## src/rtl/regfile.sv

```systemverilog
// Multi-ported register file: one synchronous write port, two combinational read ports.
// Optional same-cycle write-through forwarding to the read ports when REGFILE_WRITE_BYPASS_EN is defined.
module regfile #(
    parameter int DATA_WIDTH = 32,
    parameter int ADDR_WIDTH = 2
) (
    input  logic                  clk,
    input  logic                  write_enable,
    input  logic [ADDR_WIDTH-1:0] write_index,
    input  logic [DATA_WIDTH-1:0] write_data,
    input  logic [ADDR_WIDTH-1:0] read_a_index,
    output logic [DATA_WIDTH-1:0] read_a_data,
    input  logic [ADDR_WIDTH-1:0] read_b_index,
    output logic [DATA_WIDTH-1:0] read_b_data,
    input  logic                  reset
);

    localparam int NUM_REGS = 2 ** ADDR_WIDTH;

    logic [DATA_WIDTH-1:0] regs [NUM_REGS];

    // Reset wins over a coincident write; the write is simply dropped.
    always_ff @(posedge clk) begin
        if (reset) begin
            for (int i = 0; i < NUM_REGS; i++) begin
                regs[i] <= '0;
            end
        end else if (write_enable) begin
            regs[write_index] <= write_data;
        end
    end

`ifdef REGFILE_WRITE_BYPASS_EN
    logic write_live;

    assign write_live = write_enable && !reset;

    always_comb begin
        read_a_data = regs[read_a_index];
        read_b_data = regs[read_b_index];
        if (write_live && (read_a_index == write_index)) begin
            read_a_data = write_data;
        end
        if (write_live && (read_b_index == write_index)) begin
            read_b_data = write_data;
        end
    end
`else
    always_comb begin
        read_a_data = regs[read_a_index];
        read_b_data = regs[read_b_index];
    end
`endif

endmodule

```

## config.mk

```make
export PLATFORM = ihp-sg13g2
export DESIGN_NAME = regfile
export DESIGN_NICKNAME = d
export VERILOG_FILES = /design/src/rtl/regfile.sv
export SDC_FILE = /design/constraint.sdc
export NUM_CORES = 1
export LEC_CHECK = 0
export ABC_AREA = 1
export BUFFER_PORTS_ARGS = -buffer_cell sg13g2_buf_2
export CAP_MARGIN = 20
export CORE_AREA = 20 20 175 178
export DETAILED_ROUTE_END_ITERATION = 8
export DIE_AREA = 0 0 195 198
export MAX_ROUTING_LAYER = Metal4
export PLACE_DENSITY_LB_ADDON = 0.1
export RECOVER_POWER = 50
export SLEW_MARGIN = 25
export SYNTH_ARGS = -nofsm -noshare
export SYNTH_HDL_FRONTEND = slang
export SYNTH_SLANG_ARGS = --single-unit
```

## constraint.sdc

```tcl
create_clock -name clk -period 0.9 [get_ports clk]
set_clock_uncertainty 0.05 [all_clocks]
set_input_delay 0.18 -clock clk [delete_from_list [all_inputs] [get_ports clk]]
set_output_delay 0.18 -clock clk [all_outputs]
set_load 0.005 [all_outputs]
```

Word-level counts from Yosys, hierarchy flattened
Memories as Yosys holds them, arrays and structs flattened.
Index checks and enable logic that the tools add are counted.
Storage, ports and cells
  bits in registers: 0
  memory bits (writable): 128
  bits of input ports: 41
  output and inout bits: 64
  word-level logic and storage cells: 10
  memories: 1
Memories
  regs: words 4, bits a word 32, rd ports 2, clocked after Yosys merged registers in 0, write ports 4, line 20  | logic [DATA_WIDTH-1:0] regs [NUM_REGS];
Cells by class
  multiplexer cells: 8
  reductions and logical operators: 1
Operators by type and width (count)
  2-to-1 mux 32 bit: 1
  OR reduction 32 bit: 1
  2-to-1 mux 1 bit: 6
  2-to-1 mux 2 bit: 1

Depth between registers and ports, before layout
Gate-level depths: netlist (run 1).
  depth in word-level cells: 5
  depth in mapped cells: 8
  depth with buffers taken out: 6

Worst setup path after synthesis (run 1)
No wires, ideal clock.
  kind: input to output
  from: in read_a_index[0]
  to: out read_a_data[10]
  arrival time: 0.605 ns
  data required time: 0.670 ns
  setup slack: 0.065 ns
  stages on the path: 4
  buffers on the path: 2
  cells stage by stage: buf_2 -> buf_1 -> a21oi_1 -> a22oi_1
On the way
  cells in the longest elaborated chain, start to end: 1
RTL lines
  from (decl): line 11  | input logic [ADDR_WIDTH-1:0] read_a_index,
  memory (4 x 32 bit)
  to (decl): line 12  | output logic [DATA_WIDTH-1:0] read_a_data,
Every way passes these cells.

==> flow_metrics.py, run 1 <==
metrics = {
    "sta": {
        "finalCriticalPeriod_ns": 1.110,
        "rsz0062_at_grt": "yes",
        "clock.fmax_mhz": 900.7,
        "fin_ws_ns": -0.2103,
        "slew_headroom_pct": 89.67,
        "worstMarginPinSlew_ns": 0.2590,
        "hold_viol": 0,
        "drv_fanout": 1,
        "min_period_over_period_pct": 123.4,
        "setup_viol": 86,
        "holdWs_ns": 0.1575,
        "final_max_slew_viol_count": 0,
    },
    "critical_path": {
        "end_kind": "output pin",
        "cpPeakStageDelay_ns": 0.20,
        "crit_path_start_kind": "register",
        "crit_slowest_cell": "dfrbpq_2",
        "required_ns": 0.67,
        "critPathBufInv": 1,
        "path_cells": "a21oi_2, a22oi_1, buf_2",
        "critPathTopFamily": "flip-flops",
        "cp_max_fo": 3,
        "path_class": "register to output pin",
        "worstPathArrival_ns": 0.88,
    },
    "die": {
        "die_y_um": 198,
        "die_w_um": 195,
        "tap_cells": 0,
        "io_pins": 105,
        "initial_core_util_pct": 54.22,
        "rows": 41,
        "coreArea_um2": 23950,
        "die_area_um2": 38610,
    },
    "pwr": {
        "peakVddDrop_mv": 16.35,
        "p_leak_uw": 0.4538,
        "power_density_nw_per_um2": 876.4,
    },
    "layout": {
        "largest-register": "regs",
        "reg_top3": "regs x128",
        "drive_gt1_share_pct": 39.07,
        "fillers": 928,
        "syn_to_final_growth_pct": 51.23,
        "largest_reg_flops": 128,
        "diodes": 0,
        "fin_nets": 1402,
        "fin_util_pct": 82.00,
    },
    "synth": {
        "synth_area_leaders": "dfrbpq_1, nand2_1, a21oi_1, nand3_1, a22oi_1",
        "synth_most_common_cell": "nand2_1",
        "yosys.area.top_type": "dfrbpq_1",
        "synthFlopType": "dfrbpq_1",
        "yosys-top-cells-count": "nand2_1, a21oi_1, dfrbpq_1",
        "yosysSeqAreaShare_pct": 48.29,
        "synth_area_um2": 12990,
        "synth_cells": 921,
        "syn_area_per_cell_um2": 14.10,
        "ys_types": 19,
        "synth_top_cell_area_share_pct": 48.29,
        "yosysWarningCount": 1,
        "ys_seq_elements": 128,
    },
    "cts": {
        "clkSlewWorstSetupHoldPaths_ns": 0.02,
        "insertion_delay_ns": 0.36,
        "htreeDepth": 5,
        "cts_tree": "built",
        "max-clock-path-buffers": 3,
        "cts.sinks": 128,
        "root_buffer": "buf_8",
        "numCtsBuffers": 49,
    },
    "grt": {
        "grtUsageTotal_pct": 16.44,
        "grt_overflow_total": 0,
        "grt_pass1_wl_um": 52860,
        "antenna_found_initial": 0,
        "grt_pass1_vias": 7792,
        "grt_max_degree": 17,
    },
    "run_status": {
        "status": "finished with violations",
        "violations": "max-fanout violations, negative setup slack",
    },
    "placed_design": {
        "io_buffer_count": 104,
        "dp_hpwl_um": 24280,
        "finalWeightedCongestion": 0.6491,
    },
    "routing": {
        "drt_iter0_drc": 514,
        "drc_errors": 0,
        "avgViaCountPerCell": 5.821,
        "dr.pass1.iters": 5,
        "avgRoutedWirePerCell_um": 25.75,
        "final_antenna_net_count": 0,
        "totalWireLength_um": 34990,
        "dr_total_vias": 7911,
    },
    "flow_run": {
        "drv_cap": 0,
    },
    "hold_path": {
        "hp-class": "input port to register",
    },
}
==> cells by family after synthesis <==
kind of cell / Yosys count / share of synthesized area, %
and+or+nand+nor: 407 / 23.99
AOI/OAI and AO/OA: 253 / 18.55
buffers and inverters: 132 / 9.110
DFF: 128 / 48.29
other: 1 / 0.05589
==> routing by layer <==
metal	GRT usage (%)	share of wire, %	vias to the layer above	routed length [um]
Metal5	-	0	-	0
Metal3	17.66	41	353	14430
Metal1	-	-	3929	-
Metal2	30.87	53	3629	18430
Metal4	0.3840	6.1	0	2129
==> placed cells by master (no fill, tap or decap) <==
cell | synthesis | layout
nand2_1 | 315 | 288
buf_2 | 22 | 148
tiehi | 1 | 128
dfrbpq_2 | 0 | 124
a21oi_2 | 0 | 106
buf_1 | 32 | 89
buf_8 | 11 | 85
nand3_1 | 78 | 78
a22oi_1 | 64 | 64
o21ai_1 | 53 | 53
inv_1 | 51 | 51
dlygate4sd3_1 | 0 | 32
nand2_2 | 3 | 30
a21oi_1 | 136 | 30
buf_16 | 0 | 23
nor2_1 | 9 | 10
buf_4 | 10 | 9
dfrbpq_1 | 128 | 4
inv_2 | 3 | 3
inv_4 | 1 | 3
nor2b_1 | 0 | 1
==> final timing paths <==
check,start,end,slack (ns),cells past startpoint
setup / recovery,regs[3][18],read_b_data[18],-0.21,3
hold / removal,reset,regs[2][3],0.16,5
setup reg to reg,regs[3][19],regs[3][19],0.24,4
hold reg to reg,regs[0][7],regs[0][7],0.25,2
==> what timing repair did <==
action / CTS / global route
pin swaps: 82 / 63
endpoints found under the hold margin: 127 / 0
hold buffers: 32 / 0
gates resized for setup: 193 / 67
endpoints found under the setup margin: 64 / 64
setup buffers: 29 / 13
==> where the power goes <==
part / internal (uW) / switching (uW) / total, uW
Sequential: 8030 / 134 / 8160
Clock: 5260 / 2210 / 7470
Combinational: 748 / 832 / 1580
Total: 14000 / 3180 / 17200
==> cell type report <==
type | instances | area, um2 | share of cell area, %
Timing Repair Buffer | 337 | 4186 | 21.31
Multi-Input combinational cell | 660 | 6194 | 31.54
Inverter | 57 | 332.0 | 1.691
Clock buffer | 49 | 1504 | 7.658
Sequential cell | 128 | 6496 | 33.07
Tie cell | 128 | 929.0 | 4.730
==> worst reg2reg max path, stage by stage, from the launching register on <==
cell and delay [ns]:
dfrbpq_2 0.20, buf_1 0.08, buf_1 0.07, inv_1 0.03, o21ai_1 0.09
==> through the flow <==
stage | setup WS [ns] | std cells | area, um2 | power, uW | setup TNS, ns
2_1_floorplan | 0.06471 | 1048 | 13910 | 8675 | 0
3_3_place_gp | -0.1397 | 1236 | 16590 | 9471 | -19.12
3_5_place_dp | -0.1614 | 1236 | 16590 | 9493 | -22.09
4_1_cts | -0.2028 | 1346 | 19470 | 17140 | -11.52
5_1_grt | -0.2702 | 1359 | 19640 | 17670 | -17.84
6_report | -0.2103 | 1359 | 19640 | 17210 | -11.35
Power figures use the tool's default switching activity.
==> run 2: changes to the inputs <==
CAP_MARGIN = 5   (was 20)
REMOVE_ABC_BUFFERS = 1   (was not set)
==> run 2 against run 1 <==
Effect of this change: the run still ends with max-fanout violations, negative setup slack unresolved; final area is 0.79% higher; global-route usage is 0.16 points higher; sequential share of layout area shrank 0.26 points; non-clock buffer count grew 16; clock power down 0.8%; worst setup slack better by 0.00076 ns; first-iteration DRC count decreased by 3.1%; register-to-register slack better by 0.02 ns; worst hold slack improved by 0.0021 ns; total power decreased by 0.27%; sequential cell count unchanged; die area stayed put; largest cell class unchanged; highest routed layer unchanged.
==> flow_metrics.py, run 2 (same netlist as run 1, synthesis figures left out) <==
metrics = {
    "die": {
        "die_area_um2": 38610,
        "die_y_um": 198,
        "rows": 41,
        "die_w_um": 195,
        "tap_cells": 0,
        "initial_core_util_pct": 54.22,
        "io_pins": 105,
        "coreArea_um2": 23950,
    },
    "run_status": {
        "violations": "max-fanout violations, negative setup slack",
        "status": "finished with violations",
    },
    "placed_design": {
        "dp_hpwl_um": 24400,
        "io_buffer_count": 104,
        "place_area_um2": 16360,
        "finalWeightedCongestion": 0.6648,
        "pre_cts_ws_ns": -0.1749,
    },
    "layout": {
        "final_common_cell": "nand2_1",
        "largest_reg_flops": 128,
        "reg_top3": "regs x128",
        "fin_nets": 1418,
        "final_area_um2": 19800,
        "largest-register": "regs",
        "drive_gt1_share_pct": 38.69,
        "syn_to_final_growth_pct": 52.43,
        "final_cell_mix": "nand2_1, buf_2, tiehi",
        "fin_util_pct": 82.65,
        "fillers": 918,
        "diodes": 0,
    },
    "grt": {
        "grt_overflow_total": 0,
        "grtUsageTotal_pct": 16.60,
        "grt_pass1_wl_um": 53810,
        "grt_max_degree": 17,
        "grt_pass1_vias": 7930,
        "antenna_found_initial": 0,
    },
    "cts": {
        "max-clock-path-buffers": 3,
        "root_buffer": "buf_8",
        "htreeDepth": 5,
        "cts.sinks": 128,
        "cts_tree": "built",
        "insertion_delay_ns": 0.37,
        "numCtsBuffers": 49,
        "clkSlewWorstSetupHoldPaths_ns": 0.02,
    },
    "critical_path": {
        "path_class": "register to output pin",
        "worstPathArrival_ns": 0.88,
        "path_cells": "a21oi_1, a22oi_1, buf_2",
        "end_kind": "output pin",
        "crit_slowest_cell": "dfrbpq_2",
        "critPathBufInv": 1,
        "required_ns": 0.67,
        "r2r-start": "regs[3][26]",
        "cp_max_fo": 3,
        "critical_path.startpoint": "regs[1][29]",
        "crit_path_start_kind": "register",
        "critPathTopFamily": "flip-flops",
        "cpPeakStageDelay_ns": 0.20,
    },
    "sta": {
        "min_period_over_period_pct": 123.3,
        "final_max_slew_viol_count": 0,
        "drv_fanout": 1,
        "tns_ns": -10.17,
        "fin_ws_ns": -0.2095,
        "worstMarginPinSlew_ns": 0.2464,
        "finalCriticalPeriod_ns": 1.110,
        "slew_headroom_pct": 90.17,
        "rsz0062_at_grt": "yes",
        "hold_viol": 0,
        "clock.fmax_mhz": 901.3,
        "setup_viol": 72,
    },
    "routing": {
        "dr.pass1.iters": 5,
        "route.metal4.wl_um": 1784,
        "dr_total_vias": 7914,
        "totalWireLength_um": 35000,
        "final_antenna_net_count": 0,
        "drt_iter0_drc": 498,
        "drc_errors": 0,
        "avgRoutedWirePerCell_um": 25.45,
        "wl_metal2_um": 18530,
        "wl_metal3_um": 14680,
        "avgViaCountPerCell": 5.756,
    },
    "flow_run": {
        "drv_cap": 0,
    },
    "pwr": {
        "power_density_nw_per_um2": 867.2,
        "peakVddDrop_mv": 35.27,
        "p_leak_uw": 0.4488,
    },
    "hold_path": {
        "hp-start": "reset",
        "hp-class": "input port to register",
    },
}
[run 2: final timing paths]
check	end	slack (ns)	cells past startpoint
worst max-delay path	read_b_data[29]	-0.21	3
worst max register to register	regs[3][26]	0.26	4
worst min register to register	regs[0][24]	0.25	2
worst min-delay path	regs[3][30]	0.16	5
[run 2: metrics by stage]
step,cells,total power [uW],hold WS (ns)
2_1_floorplan,973,8535,0.2294
3_3_place_gp,1224,9423,0.2436
3_5_place_dp,1224,9449,0.2473
4_1_cts,1359,17100,0.1223
5_1_grt,1375,17610,0.1725
6_report,1375,17170,0.1596
[run 2: worst register-to-register path, stage delays in order, from the launching register on]
cell      delay, ns
dfrbpq_2       0.21
buf_1          0.07
buf_1          0.07
inv_1          0.03
o21ai_1        0.08
[run 2: cell type report]
type                    instances  area [um2]  area share (%)
flip-flops and latches        128        6496           32.81
clock buffers                  49        1504           7.598
repair buffers                353        4295           21.69
tie cells                     128       929.0           4.693
multi-input cells             660        6234           31.49
inverters                      57       339.3           1.714
[run 2: repair_timing]
action | in CTS | in global routing
setup endpoints to repair | 64 | 64
gates resized for setup | 224 | 56
setup buffers | 54 | 16
pin swaps | 93 | 60
hold buffers | 32 | 0
hold endpoints to repair | 127 | 0
[run 2: per-layer routing]
metal   track usage, %  vias to the layer above  part of all wire, %
Metal1               -                     3960                    -
Metal2           30.79                     3597                   53
Metal3           18.22                      357                   42
Metal4          0.2676                        0                  5.1
Metal5               -                        -                    0
[run 2: report_power, final]
part | total [uW] | switching [uW] | internal [uW]
logic | 1600 | 850 | 753
clock network | 7410 | 2150 | 5260
registers | 8160 | 127 | 8030
total | 17200 | 3120 | 14000
